File: src/rtl/serial_adder_pkg.sv
// serial_adder_pkg
//   Shared definitions for the serial adder/subtractor:
//   - state_t : FSM state encoding (IDLE, RUN, DONE)
//   - fa_bit  : single-bit full adder returning {carry, sum}
package serial_adder_pkg;

    typedef enum logic [1:0] {
        IDLE = 2'd0,
        RUN  = 2'd1,
        DONE = 2'd2
    } state_t;

    function automatic logic [1:0] fa_bit(input logic a, input logic b, input logic c);
        return {(a & b) | (a & c) | (b & c), a ^ b ^ c};
    endfunction

endpackage

File: src/rtl/serial_adder_param_if.sv
// serial_adder_param_if
//   Request/result bundle for serial_adder_param.
//   master : drives start, sub, a, b, cin; observes busy, done, sum, cout, ovf
//   slave  : the adder side of the same signals
interface serial_adder_param_if #(
    parameter int WIDTH = 8
);
    logic             start;
    logic             sub;
    logic [WIDTH-1:0] a;
    logic [WIDTH-1:0] b;
    logic             cin;
    logic             busy;
    logic             done;
    logic [WIDTH-1:0] sum;
    logic             cout;
    logic             ovf;

    modport master (output start, sub, a, b, cin,
                    input  busy, done, sum, cout, ovf);
    modport slave  (input  start, sub, a, b, cin,
                    output busy, done, sum, cout, ovf);
endinterface

File: src/rtl/serial_adder_param_chunk.sv
// adder_chunk
//   Combinational DIGIT-bit ripple adder built from fa_bit.
//   x, y   : operand chunks
//   ci     : carry into bit 0
//   s      : chunk sum
//   co     : carry out of the top bit
//   c_msb  : carry into the top bit (feeds signed overflow on the last chunk)
module adder_chunk
    import serial_adder_pkg::*;
#(
    parameter int DIGIT = 1
) (
    input  logic [DIGIT-1:0] x,
    input  logic [DIGIT-1:0] y,
    input  logic             ci,
    output logic [DIGIT-1:0] s,
    output logic             co,
    output logic             c_msb
);
    logic c;

    always_comb begin
        s     = '0;
        c     = ci;
        c_msb = ci;
        for (int i = 0; i < DIGIT; i++) begin
            c_msb     = c;  // last iteration leaves carry into bit DIGIT-1
            {c, s[i]} = fa_bit(x[i], y[i], c);
        end
        co = c;
    end
endmodule

File: src/rtl/serial_adder_param.sv
// serial_adder_param
//   Multi-cycle adder/subtractor: WIDTH-bit operands processed DIGIT bits
//   per clock, NCHUNK = WIDTH/DIGIT cycles per operation.
//   clk  : rising-edge clock
//   rst  : synchronous active-high reset
//   bus  : slave side of serial_adder_param_if
//          start/sub/a/b/cin in, busy/done/sum/cout/ovf out
module serial_adder_param
    import serial_adder_pkg::*;
#(
    parameter int WIDTH = 8,
    parameter int DIGIT = 1
) (
    input  logic                 clk,
    input  logic                 rst,
    serial_adder_param_if.slave  bus
);
    localparam int NCHUNK = WIDTH / DIGIT;
    localparam int CW     = (NCHUNK > 1) ? $clog2(NCHUNK) : 1;
    localparam logic [CW-1:0] LAST = CW'(NCHUNK - 1);

    if (WIDTH < 2 || DIGIT < 1 || (WIDTH % DIGIT) != 0) begin : g_bad_params
        $error("serial_adder_param: WIDTH must be >= 2 and a multiple of DIGIT");
    end

    state_t           state_q, state_d;
    logic [CW-1:0]    cnt_q, cnt_d;
    logic [WIDTH-1:0] op_a_q, op_a_d;
    logic [WIDTH-1:0] op_b_q, op_b_d;
    logic             carry_q, carry_d;
    logic [WIDTH-1:0] sum_q, sum_d;
    logic             busy_q, busy_d;
    logic             done_q, done_d;
    logic             cout_q, cout_d;
    logic             ovf_q, ovf_d;

    logic [DIGIT-1:0] x_chunk, y_chunk, s_chunk;
    logic             co_chunk, cmsb_chunk;

    // Pick the operand chunk addressed by the counter.
    always_comb begin
        x_chunk = '0;
        y_chunk = '0;
        for (int k = 0; k < NCHUNK; k++) begin
            if (cnt_q == CW'(k)) begin
                x_chunk = op_a_q[k*DIGIT +: DIGIT];
                y_chunk = op_b_q[k*DIGIT +: DIGIT];
            end
        end
    end

    adder_chunk #(.DIGIT(DIGIT)) u_chunk (
        .x     (x_chunk),
        .y     (y_chunk),
        .ci    (carry_q),
        .s     (s_chunk),
        .co    (co_chunk),
        .c_msb (cmsb_chunk)
    );

    always_comb begin
        state_d = state_q;
        cnt_d   = cnt_q;
        op_a_d  = op_a_q;
        op_b_d  = op_b_q;
        carry_d = carry_q;
        sum_d   = sum_q;
        busy_d  = busy_q;
        done_d  = 1'b0;
        cout_d  = cout_q;
        ovf_d   = ovf_q;

        case (state_q)
            IDLE, DONE: begin
                state_d = IDLE;
                if (bus.start) begin
                    // Subtraction becomes a + ~b + 1, so mode needs no storage.
                    op_a_d  = bus.a;
                    op_b_d  = bus.sub ? ~bus.b : bus.b;
                    carry_d = bus.sub ? 1'b1 : bus.cin;
                    cnt_d   = '0;
                    busy_d  = 1'b1;
                    state_d = RUN;
                end
            end
            RUN: begin
                for (int k = 0; k < NCHUNK; k++) begin
                    if (cnt_q == CW'(k)) sum_d[k*DIGIT +: DIGIT] = s_chunk;
                end
                carry_d = co_chunk;
                cnt_d   = cnt_q + 1'b1;
                if (cnt_q == LAST) begin
                    cout_d  = co_chunk;
                    ovf_d   = cmsb_chunk ^ co_chunk;
                    busy_d  = 1'b0;
                    done_d  = 1'b1;
                    state_d = DONE;
                end
            end
            default: state_d = IDLE;
        endcase
    end

    always_ff @(posedge clk) begin
        if (rst) begin
            state_q <= IDLE;
            cnt_q   <= '0;
            op_a_q  <= '0;
            op_b_q  <= '0;
            carry_q <= 1'b0;
            sum_q   <= '0;
            busy_q  <= 1'b0;
            done_q  <= 1'b0;
            cout_q  <= 1'b0;
            ovf_q   <= 1'b0;
        end else begin
            state_q <= state_d;
            cnt_q   <= cnt_d;
            op_a_q  <= op_a_d;
            op_b_q  <= op_b_d;
            carry_q <= carry_d;
            sum_q   <= sum_d;
            busy_q  <= busy_d;
            done_q  <= done_d;
            cout_q  <= cout_d;
            ovf_q   <= ovf_d;
        end
    end

    assign bus.busy = busy_q;
    assign bus.done = done_q;
    assign bus.sum  = sum_q;
    assign bus.cout = cout_q;
    assign bus.ovf  = ovf_q;
endmodule

File: src/flat_wrapper.sv
// flat-port wrapper written by rule: the top's interface ports become plain ports
module serial_adder_param_flat import serial_adder_pkg::*;
#(
    parameter int WIDTH = 8,
    parameter int DIGIT = 1
)
  (clk, rst, bus_start, bus_sub, bus_a, bus_b, bus_cin, bus_busy, bus_done, bus_sum, bus_cout, bus_ovf);
  serial_adder_param_if #(.WIDTH(WIDTH)) bus_i ();
  input  logic clk;
  input  logic rst;
  input wire logic [$bits(bus_i.start)-1:0] bus_start;
  input wire logic [$bits(bus_i.sub)-1:0] bus_sub;
  input wire logic [$bits(bus_i.a)-1:0] bus_a;
  input wire logic [$bits(bus_i.b)-1:0] bus_b;
  input wire logic [$bits(bus_i.cin)-1:0] bus_cin;
  output wire logic [$bits(bus_i.busy)-1:0] bus_busy;
  output wire logic [$bits(bus_i.done)-1:0] bus_done;
  output wire logic [$bits(bus_i.sum)-1:0] bus_sum;
  output wire logic [$bits(bus_i.cout)-1:0] bus_cout;
  output wire logic [$bits(bus_i.ovf)-1:0] bus_ovf;
  assign bus_i.start = bus_start;
  assign bus_i.sub = bus_sub;
  assign bus_i.a = bus_a;
  assign bus_i.b = bus_b;
  assign bus_i.cin = bus_cin;
  assign bus_busy = bus_i.busy;
  assign bus_done = bus_i.done;
  assign bus_sum = bus_i.sum;
  assign bus_cout = bus_i.cout;
  assign bus_ovf = bus_i.ovf;
  serial_adder_param #(.WIDTH(WIDTH), .DIGIT(DIGIT)) u_core (.clk(clk), .rst(rst), .bus(bus_i));
endmodule
File: config.mk
export PLATFORM = asap7
export DESIGN_NAME = serial_adder_param_flat
export DESIGN_NICKNAME = d
export VERILOG_FILES = /design/src/rtl/serial_adder_pkg.sv /design/src/rtl/serial_adder_param_if.sv /design/src/rtl/serial_adder_param_chunk.sv /design/src/rtl/serial_adder_param.sv /design/src/flat_wrapper.sv
export SDC_FILE = /design/constraint.sdc
export NUM_CORES = 1
export LEC_CHECK = 0
export ABC_AREA = 1
export BUFFER_PORTS_ARGS = -buffer_cell BUFx2_ASAP7_75t_R
export CAP_MARGIN = 40
export CORE_UTILIZATION = 40
export CORNER = TC
export DETAILED_ROUTE_END_ITERATION = 12
export GPL_TIMING_DRIVEN = 0
export HOLD_SLACK_MARGIN = 2.0
export PLACE_DENSITY = 0.64
export SLEW_MARGIN = 20
export SYNTH_ARGS = -nofsm -noshare
export SYNTH_HDL_FRONTEND = slang
export SYNTH_SLANG_ARGS = --single-unit
File: constraint.sdc
# times in ps, capacitances in fF
create_clock -name clk -period 1117 [get_ports clk]
set_clock_uncertainty 15 [all_clocks]
set_input_delay 223.4 -clock clk [delete_from_list [all_inputs] [get_ports clk]]
set_output_delay 223.4 -clock clk [all_outputs]
set_load 1 [all_outputs]
==> results.json, run 1 <==
{
  "status": "completed",
  "synth_area_leaders": "DFFHQNx1 (37%), AOI21x1 (8.7%), NOR2x1 (7.5%), NAND2x1 (6.5%), XNOR2x2 (5.4%)",
  "syn-num-nets": 222,
  "wl_m3_microns": 203,
  "io_pins": 33,
  "grt_max_degree": 11,
  "final-seq-area_sq_um": 9.91,
  "avgSynthCellArea_sq_um": 0.135,
  "overflow": 0,
  "total_power_mw": 0.0740,
  "wl_per_cell_microns": 1.49,
  "timing.rr.end": "u_core.bus.sum[6]$_SDFFE_PP0P_",
  "synth_top_cell_by_area": "DFFHQNx1",
  "relSlewSlack_pct": 75.4,
  "gp_congestion": 0.514,
  "clkTransAtPathRegs_ps": 30,
  "fp.dieH_microns": 10.2,
  "hold_path.class": "flip-flop to flip-flop",
  "synth_comb_area_leader": "simple AND/OR/NAND/NOR gates",
  "coreArea_sq_um": 66.0,
  "hold_viol": 0,
  "cp_num_buf_inv": 2,
  "synth-seq-cells": 34,
  "grt_pass1_wl_microns": 736,
  "hold_slack_ps": 35.7,
  "start_kind": "flip-flop",
  "synthAdderAreaFrac_pct": 0.758,
  "fmax_ghz": 2.48,
  "p_per_area_mw_per_mm2": 2360,
  "post-cts-setup-buffers": 0,
  "hp-start": "u_core.bus.ovf$_SDFFE_PP0P_",
  "stdcell_count": 296,
  "rsz0062_at_grt": "false",
  "required_ps": 1139,
  "tns_ps": 0,
  "cts_resized": 0,
  "path_common_cell": "NOR2x1",
  "drive_above_1_share_pct": 33.9,
  "die-area_sq_um": 104,
  "cp_slowest_cell": "FAx1",
  "yosysSeqAreaShare_pct": 36.8,
  "fillers": 371,
  "cts_tree": "built",
  "drt-vias-per-instance": 5.79,
  "max_cap_violations": 0,
  "nets": 259,
  "cp-end-kind": "flip-flop",
  "hpwlAfterDp_microns": 346,
  "ir_drop_uv": 534,
  "dpl_worst_slack_ps": 718,
  "tightest_slew_ps": 78.7,
  "synth_cells": 200,
  "wl_m4_microns": 38,
  "numPortBuffers": 30,
  "hold-path-cell-count": 1,
  "rows": 30,
  "p_leak_nw": 26.0,
  "worstPathMaxFanout": 7,
  "slowest_delay_ps": 73,
  "cts_buffer_depth": 2,
  "cp-startpoint": "u_core.cnt_q[0]$_SDFFE_PP0P_",
  "period_needed_ps": 404,
  "cp.arrival_ps": 426,
  "dp.cells": 290,
  "die_w_microns": 10.2,
  "insertion_delay_ps": 51,
  "vias": 1715,
  "ys_types": 25,
  "dr.pass1.iters": 3,
  "drtIter0Drc": 19,
  "numCtsBuffers": 5,
  "fin_ws_ps": 713,
  "yosysWarnings": 1,
  "final_common_cell": "BUFx2",
  "synth_area_sq_um": 26.9,
  "synth-xor-area-share_pct": 5.36,
  "ant_nets": 0,
  "rrSetupSlack_ps": 713,
  "cts-hold-fix-buffers": 0,
  "crit-reg2reg-launch": "u_core.cnt_q[0]$_SDFFE_PP0P_",
  "crit_chain": "BUFx12f, NOR2x2, NAND2x1, NOR2x1, NOR2x1, NAND2x1, NOR2x1, FAx1, INVx1, OR4x1, AOI21x1",
  "synthSimpleGateAreaFrac_pct": 27.6,
  "drt-total-wl_microns": 440,
  "layout_common_cells": "BUFx2 (41), DFFHQNx1 (34), NOR2x1 (23)",
  "post-route-period-util_pct": 36.2,
  "criticalPathCategory": "flip-flop to flip-flop",
  "grt.total_usage_pct": 5.83,
  "synth_compound_area_share_pct": 20.5,
  "initial_core_util_pct": 40.8,
  "min_to": "u_core.bus.ovf$_SDFFE_PP0P_",
  "htree_levels": 2,
  "multi_input_area_sq_um": 14.6,
  "setup-violations-final": 0,
  "maxSlewViolCount": 0,
  "grt_pass1_vias": 1637,
  "synthToLayoutAreaGrowth_pct": 16.4,
  "synth_top_area_share_pct": 36.8,
  "critical_path.top_delay_family": "simple AND/OR/NAND/NOR gates",
  "antenna_cells": 0,
  "wl_m2_microns": 180,
  "clock-sinks": 34,
  "reg2reg_depth": 11,
  "drc_errors": 0,
  "clock-root-buffer": "BUFx2"
}
==> state kept, by name, indices dropped and copies added, names as in the netlist <==
signal	flops
u_core.op_b_q	8
u_core.state_q	2
u_core.cnt_q	3
u_core.carry_q	1
u_core.bus.cout	1
u_core.bus.ovf	1
u_core.bus.sum	8
u_core.bus.busy	1
u_core.op_a_q	8
u_core.bus.done	1
==> through the flow <==
stage / instance area, sq um / utilization, %
floorplan: 26.9 / -
global placement: 30.9 / 46.7
detailed placement: 30.9 / 46.7
CTS: 31.3 / 47.5
global route: 31.3 / 47.5
finish: 31.3 / 47.5
==> routing by layer <==
layer	GRT usage, %	share of wire [%]
M2	12.8	41
M3	11.1	46
M4	2.64	8.6
M5	2.09	3.9
M6	0	0
M7	0	0
==> cell type report <==
type / instances / share of cell area [%]
Clock buffer: 6 / 1.53
Inverter: 21 / 3.35
Tap cell: 60 / 5.58
Sequential cell: 34 / 31.6
Multi-Input combinational cell: 133 / 46.6
Buffer: 12 / 4.37
Timing Repair Buffer: 30 / 6.98
==> Yosys cell counts (all sizes together) <==
library cell / number
FA: 1
OR3: 5
AND3: 3
NOR2: 25
BUF: 12
OA21: 2
AOI21: 20
OAI21: 7
DFFHQN: 34
AND2: 1
XNOR2: 9
AO21: 14
OR4: 4
OA211: 8
NAND3: 2
NAND2: 24
NOR3: 8
INV: 21
==> report_power, final <==
group          total [mW]  leakage (nW)  internal, mW  switching (mW)
clock network      0.0173         0.477       0.00622          0.0111
registers          0.0401          7.60        0.0384         0.00166
logic              0.0165          17.9       0.00714         0.00938
total              0.0740          26.0        0.0518          0.0222
==> how the worst max path moves through the flow <==
stage | endpoint | slack, ps | cells past startpoint
finish | u_core.bus.sum[6]$_SDFFE_PP0P_ | 713 | 11
global route | u_core.bus.sum[6]$_SDFFE_PP0P_ | 698 | 11
CTS | u_core.bus.sum[6]$_SDFFE_PP0P_ | 717 | 11
detailed placement | u_core.bus.sum[5]$_SDFFE_PP0P_ | 718 | 11
global placement | u_core.bus.sum[6]$_SDFFE_PP0P_ | 718 | 11
floorplan | u_core.bus.sum[5]$_SDFFE_PP0P_ | 749 | 11
==> kinds of logic after synthesis <==
group                      count (synthesis)
xor gates and xnor gates                   9
DFF                                       34
AOI/OAI and AO/OA                         51
buffers and inverters                     33
and+or+nand+nor                           72
adders and majority gates                  1
Power figures use the tool's default switching activity.
==> run 2: changes to the inputs <==
--- a/config.mk
+++ b/config.mk
@@ -13,7 +13,7 @@
 export DETAILED_ROUTE_END_ITERATION = 12
 export GPL_TIMING_DRIVEN = 0
 export HOLD_SLACK_MARGIN = 2.0
-export PLACE_DENSITY = 0.64
+export PLACE_DENSITY = 0.66
 export SLEW_MARGIN = 20
 export SYNTH_ARGS = -nofsm -noshare
 export SYNTH_HDL_FRONTEND = slang
==> constraint.sdc (replaced) <==
# times in ps, capacitances in fF
create_clock -name clk -period 370 [get_ports clk]
set_clock_uncertainty 15 [all_clocks]
set_input_delay 74 -clock clk [delete_from_list [all_inputs] [get_ports clk]]
set_output_delay 74 -clock clk [all_outputs]
set_load 1 [all_outputs]
==> run 2 against run 1 <==
Critical path depth unchanged. Global-route usage barely moved. Setup slack lost 710 ps. Sequential power grew to 3.0 times the previous value. Non-clock buffer count rose by 12. First-iteration DRC count increased by 16%. Highest routed layer unchanged.
==> results.json, run 2 (same netlist as run 1, synthesis figures left out) <==
{
  "status": "completed",
  "slowest_delay_ps": 65,
  "antenna_cells": 0,
  "io_pins": 33,
  "grt.total_usage_pct": 5.83,
  "rows": 30,
  "p_leak_nw": 28.6,
  "criticalPathCategory": "flip-flop to flip-flop",
  "die-area_sq_um": 104,
  "drc_errors": 0,
  "fin_area_sq_um": 32.9,
  "layout_common_cells": "BUFx2 (40), DFFHQNx1 (34), NOR2x1 (23)",
  "max_cap_violations": 0,
  "insertion_delay_ps": 52,
  "crit_chain": "BUFx12f, INVx3, NAND2x2, NOR2x1, NOR2x1, NAND2x1, NOR2x1, FAx1, INVx1, OR4x1, AOI21x1",
  "drtIter0Drc": 22,
  "final_common_cell": "BUFx2",
  "stdcell_count": 308,
  "dr.pass1.iters": 3,
  "wl_m2_microns": 187,
  "p_per_area_mw_per_mm2": 7030,
  "fp.dieH_microns": 10.2,
  "cp_slowest_cell": "DFFHQNx1",
  "nets": 271,
  "rsz0062_at_grt": "true",
  "hold_viol": 0,
  "period_needed_ps": 367,
  "post-route-period-util_pct": 99.3,
  "grt_max_degree": 11,
  "drt-total-wl_microns": 455,
  "grt_pass1_wl_microns": 728,
  "numPortBuffers": 30,
  "ant_nets": 0,
  "maxSlewViolCount": 0,
  "cts_tree": "built",
  "cp_num_buf_inv": 3,
  "wl_m3_microns": 219,
  "grt_pass1_vias": 1654,
  "hold_path.class": "input port to flip-flop",
  "setup-violations-final": 0,
  "relSlewSlack_pct": 80.1,
  "cts_buffer_depth": 2,
  "clock-sinks": 34,
  "initial_core_util_pct": 40.8,
  "total_power_mw": 0.231,
  "coreArea_sq_um": 66.0,
  "fmax_ghz": 2.72,
  "hold_slack_ps": 32.8,
  "numCtsBuffers": 5,
  "tightest_slew_ps": 63.7,
  "start_kind": "flip-flop",
  "utilization_pct": 49.8,
  "cp.arrival_ps": 393,
  "die_w_microns": 10.2,
  "overflow": 0,
  "cp-end-kind": "flip-flop",
  "wl_m4_microns": 32,
  "worstPathMaxFanout": 9,
  "clkTransAtPathRegs_ps": 32,
  "drt-vias-per-instance": 5.69,
  "cts-hold-fix-buffers": 0,
  "path_common_cell": "NOR2x1",
  "place_area_sq_um": 30.9,
  "critical_path.top_delay_family": "simple AND/OR/NAND/NOR gates",
  "wl_per_cell_microns": 1.48,
  "dp.cells": 290,
  "required_ps": 396,
  "hpwlAfterDp_microns": 343,
  "gp_congestion": 0.505,
  "drive_above_1_share_pct": 39.1,
  "clock-root-buffer": "BUFx2",
  "htree_levels": 2,
  "ir_drop_uv": 1750,
  "synthToLayoutAreaGrowth_pct": 22.1,
  "vias": 1752
}
==> run 2: per-layer routing <==
| metal | GRT usage, % | share of wire (%) | vias up |
|---|---|---|---|
| M1 | - | - | 743 |
| M2 | 12.8 | 41 | 923 |
| M3 | 11.1 | 48 | 66 |
| M4 | 2.64 | 7.0 | 20 |
| M5 | 1.96 | 3.3 | 0 |
| M6 | 0 | 0 | 0 |
| M7 | 0 | 0 | - |
==> run 2: area by class of cell <==
cell class	instances	area (sq um)
fill	368	33.2
multi-input combinational	133	15.0
sequential	34	9.91
timing repair buffer	42	3.24
tap	60	1.75
buffer	12	1.39
inverter	21	1.08
clock buffer	6	0.481
==> run 2: power by group <==
part           leakage [nW]  internal, mW  switching, mW
Sequential             7.60         0.116        0.00483
Clock                 0.477        0.0188         0.0342
Combinational          20.5        0.0266         0.0305
==> run 2: repair_timing <==
action	4_1_cts	5_1_grt
pin swaps	5	14
setup buffers	3	9
endpoints found under the setup margin	7	7
gates resized for setup	7	3
==> run 2: per-stage QoR <==
| stage | setup slack [ps] | setup TNS [ps] |
|---|---|---|
| CTS | 0.147 | 0 |
| floorplan | 2.49 | 0 |
| global route | -10.4 | -42.8 |
| finish | 2.62 | 0 |
| global placement | -28.4 | -170 |
| detailed placement | -27.6 | -167 |
==> run 2: path summary, 6_finish.rpt <==
kind / end / slack (ps) / cells past startpoint / start
max reg2reg: u_core.bus.sum[5]$_SDFFE_PP0P_ / 3 / 11 / u_core.cnt_q[2]$_SDFFE_PP0P_
min reg2reg: u_core.bus.ovf$_SDFFE_PP0P_ / 36 / 1 / u_core.bus.ovf$_SDFFE_PP0P_
max: u_core.bus.sum[5]$_SDFFE_PP0P_ / 3 / 11 / u_core.cnt_q[2]$_SDFFE_PP0P_
min: u_core.op_b_q[5]$_SDFFE_PP0P_ / 33 / 3 / bus_b[5]
==> run 2: worst reg2reg max path: stages, from the launching register on <==
cell and delay, ps:
DFFHQNx1 65, BUFx12f 27, INVx3 17, NAND2x2 23
NOR2x1 16, NOR2x1 13, NAND2x1 11, NOR2x1 17
FAx1 55, INVx1 37, OR4x1 48, AOI21x1 13
==> run 3: changes to the inputs <==
--- a/config.mk
+++ b/config.mk
@@ -7,7 +7,7 @@
 export LEC_CHECK = 0
 export ABC_AREA = 1
 export BUFFER_PORTS_ARGS = -buffer_cell BUFx2_ASAP7_75t_R
-export CAP_MARGIN = 40
+export CORE_ASPECT_RATIO = 0.6
 export CORE_UTILIZATION = 40
 export CORNER = TC
 export DETAILED_ROUTE_END_ITERATION = 12
==> run 3 against run 2 <==
Sequential share of layout area rose by 0.38 points. Die area rose by 1.0%. Maximum frequency decreased by 0.55%. Clock power increased by 23%. Highest routed layer unchanged. First-iteration DRC count grew 77%. Sequential cell count did not move. Cell count down 4.9%. Global-route usage about the same. Non-clock buffer count is 3 lower.
==> results.json, run 3 (same netlist as run 1, synthesis figures left out) <==
{
  "grt_max_degree": 11,
  "cp.arrival_ps": 395,
  "cts_buffer_depth": 2,
  "insertion_delay_ps": 52,
  "fin_area_sq_um": 32.5,
  "drive_above_1_share_pct": 38.9,
  "multi_input_area_sq_um": 15.0,
  "clkTransAtPathRegs_ps": 33,
  "layout_common_cells": "BUFx2 (40), DFFHQNx1 (34), NOR2x1 (23)",
  "ir_drop_uv": 3140,
  "p_per_area_mw_per_mm2": 7430,
  "maxSlewViolCount": 0,
  "period_needed_ps": 369,
  "hp-start": "bus_b[0]",
  "final-seq-area_sq_um": 9.91,
  "initial_core_util_pct": 41.2,
  "die-area_sq_um": 105,
  "required_ps": 395,
  "setup-violations-final": 0,
  "numCtsBuffers": 5,
  "drtIter0Drc": 39,
  "io_pins": 33,
  "status": "completed",
  "antenna_cells": 0,
  "cp-startpoint": "u_core.cnt_q[2]$_SDFFE_PP0P_",
  "ant_nets": 0,
  "rrSetupSlack_ps": 0.6,
  "p_leak_nw": 28.5,
  "nets": 268,
  "gp_congestion": 0.498,
  "fp.dieH_microns": 8.36,
  "wl_per_cell_microns": 1.60,
  "hpwlAfterDp_microns": 357,
  "rsz0062_at_grt": "true",
  "clock-root-buffer": "BUFx2",
  "grt_pass1_vias": 1679,
  "post-route-period-util_pct": 99.8,
  "max_cap_violations": 0,
  "fillers": 363,
  "reg2reg_depth": 11,
  "htree_levels": 2,
  "cp-end-kind": "flip-flop",
  "wl_m3_microns": 195,
  "criticalPathCategory": "flip-flop to flip-flop",
  "worstPathMaxFanout": 9,
  "timing.rr.end": "u_core.bus.sum[0]$_SDFFE_PP0P_",
  "hold-path-cell-count": 3,
  "numPortBuffers": 30,
  "drc_errors": 0,
  "cts_tree": "built",
  "dr.pass1.iters": 2,
  "wl_m4_microns": 40,
  "relSlewSlack_pct": 80.6,
  "synthToLayoutAreaGrowth_pct": 20.6,
  "coreArea_sq_um": 65.4,
  "vias": 1739,
  "fmax_ghz": 2.71,
  "final_common_cell": "BUFx2",
  "rows": 23,
  "overflow": 0,
  "wl_m2_microns": 219,
  "grt.total_usage_pct": 5.85,
  "clock-sinks": 34,
  "crit-reg2reg-launch": "u_core.cnt_q[2]$_SDFFE_PP0P_",
  "hold_path.class": "input port to flip-flop",
  "total_power_mw": 0.241,
  "start_kind": "flip-flop",
  "cts-hold-fix-buffers": 0,
  "drt-vias-per-instance": 5.94,
  "hold_viol": 0,
  "top_layer": "M5",
  "grt_pass1_wl_microns": 777,
  "min_to": "u_core.op_b_q[0]$_SDFFE_PP0P_",
  "drt-total-wl_microns": 468,
  "place_area_sq_um": 30.5,
  "die_w_microns": 12.6,
  "tightest_slew_ps": 62.1
}
run 3: cell types whose count changed in the layout (fill, tap and decap cells not counted):
cell     change
BUFx3        -4
BUFx4f       +2
BUFx12       +1
BUFx12f      -1
BUFx6f       +1
run 3: per-stage QoR:
step / setup slack, ps / hold slack, ps / setup TNS, ps / utilization, % / cells
6_report: 0.603 / 31.8 / 0 / 49.7 / 293
5_1_grt: -12.9 / 28.0 / -66.8 / 49.7 / 293
2_1_floorplan: 2.49 / 35.2 / 0 / - / 200
4_1_cts: 0.637 / 30.4 / 0 / 48.8 / 287
3_3_place_gp: -29.4 / 36.6 / -177 / 46.6 / 276
3_5_place_dp: -30.6 / 36.9 / -187 / 46.6 / 276
run 3: cell type report:
cell class	instances	area share, %
buffer	12	4.18
clock buffer	8	2.20
inverter	21	3.32
multi-input combinational	133	46.3
sequential	34	30.5
tap	46	4.13
timing repair buffer	39	9.34
run 3: critical path, stage by stage, from the launching register on:
cell,delay (ps)
DFFHQNx1,57
BUFx12,34
INVx3,19
NAND2x2,15
NOR2x1,14
NOR2x1,12
NAND2x1,16
NOR2x1,17
FAx1,55
INVx1,38
OR4x1,47
AOI21x1,13
run 3: repair_timing:
action                     in CTS  in global routing
pin swaps                       3                 14
gates resized for setup         6                  5
setup buffers                   3                  6
setup endpoints to repair       7                  7
run 3: how the worst max path moves through the flow:
stage	slack, ps	to	cells past startpoint
floorplan	2	u_core.bus.sum[5]$_SDFFE_PP0P_	11
global placement	-29	u_core.bus.sum[6]$_SDFFE_PP0P_	11
detailed placement	-31	u_core.bus.sum[5]$_SDFFE_PP0P_	11
CTS	0.6	u_core.bus.sum[5]$_SDFFE_PP0P_	11
global route	-13	u_core.bus.sum[0]$_SDFFE_PP0P_	11
finish	0.6	u_core.bus.sum[0]$_SDFFE_PP0P_	11
run 3: report_power, final:
group | total [mW] | internal [mW] | switching (mW)
logic | 0.0553 | 0.0251 | 0.0302
registers | 0.121 | 0.116 | 0.00485
clock network | 0.0652 | 0.0284 | 0.0368
total | 0.241 | 0.170 | 0.0718
run 3: metal layers:
layer,up-vias,global-route usage (%)
M1,739,-
M2,892,14.6
M3,85,9.86
M4,23,2.71
M5,0,1.52
M6,0,0
M7,-,0
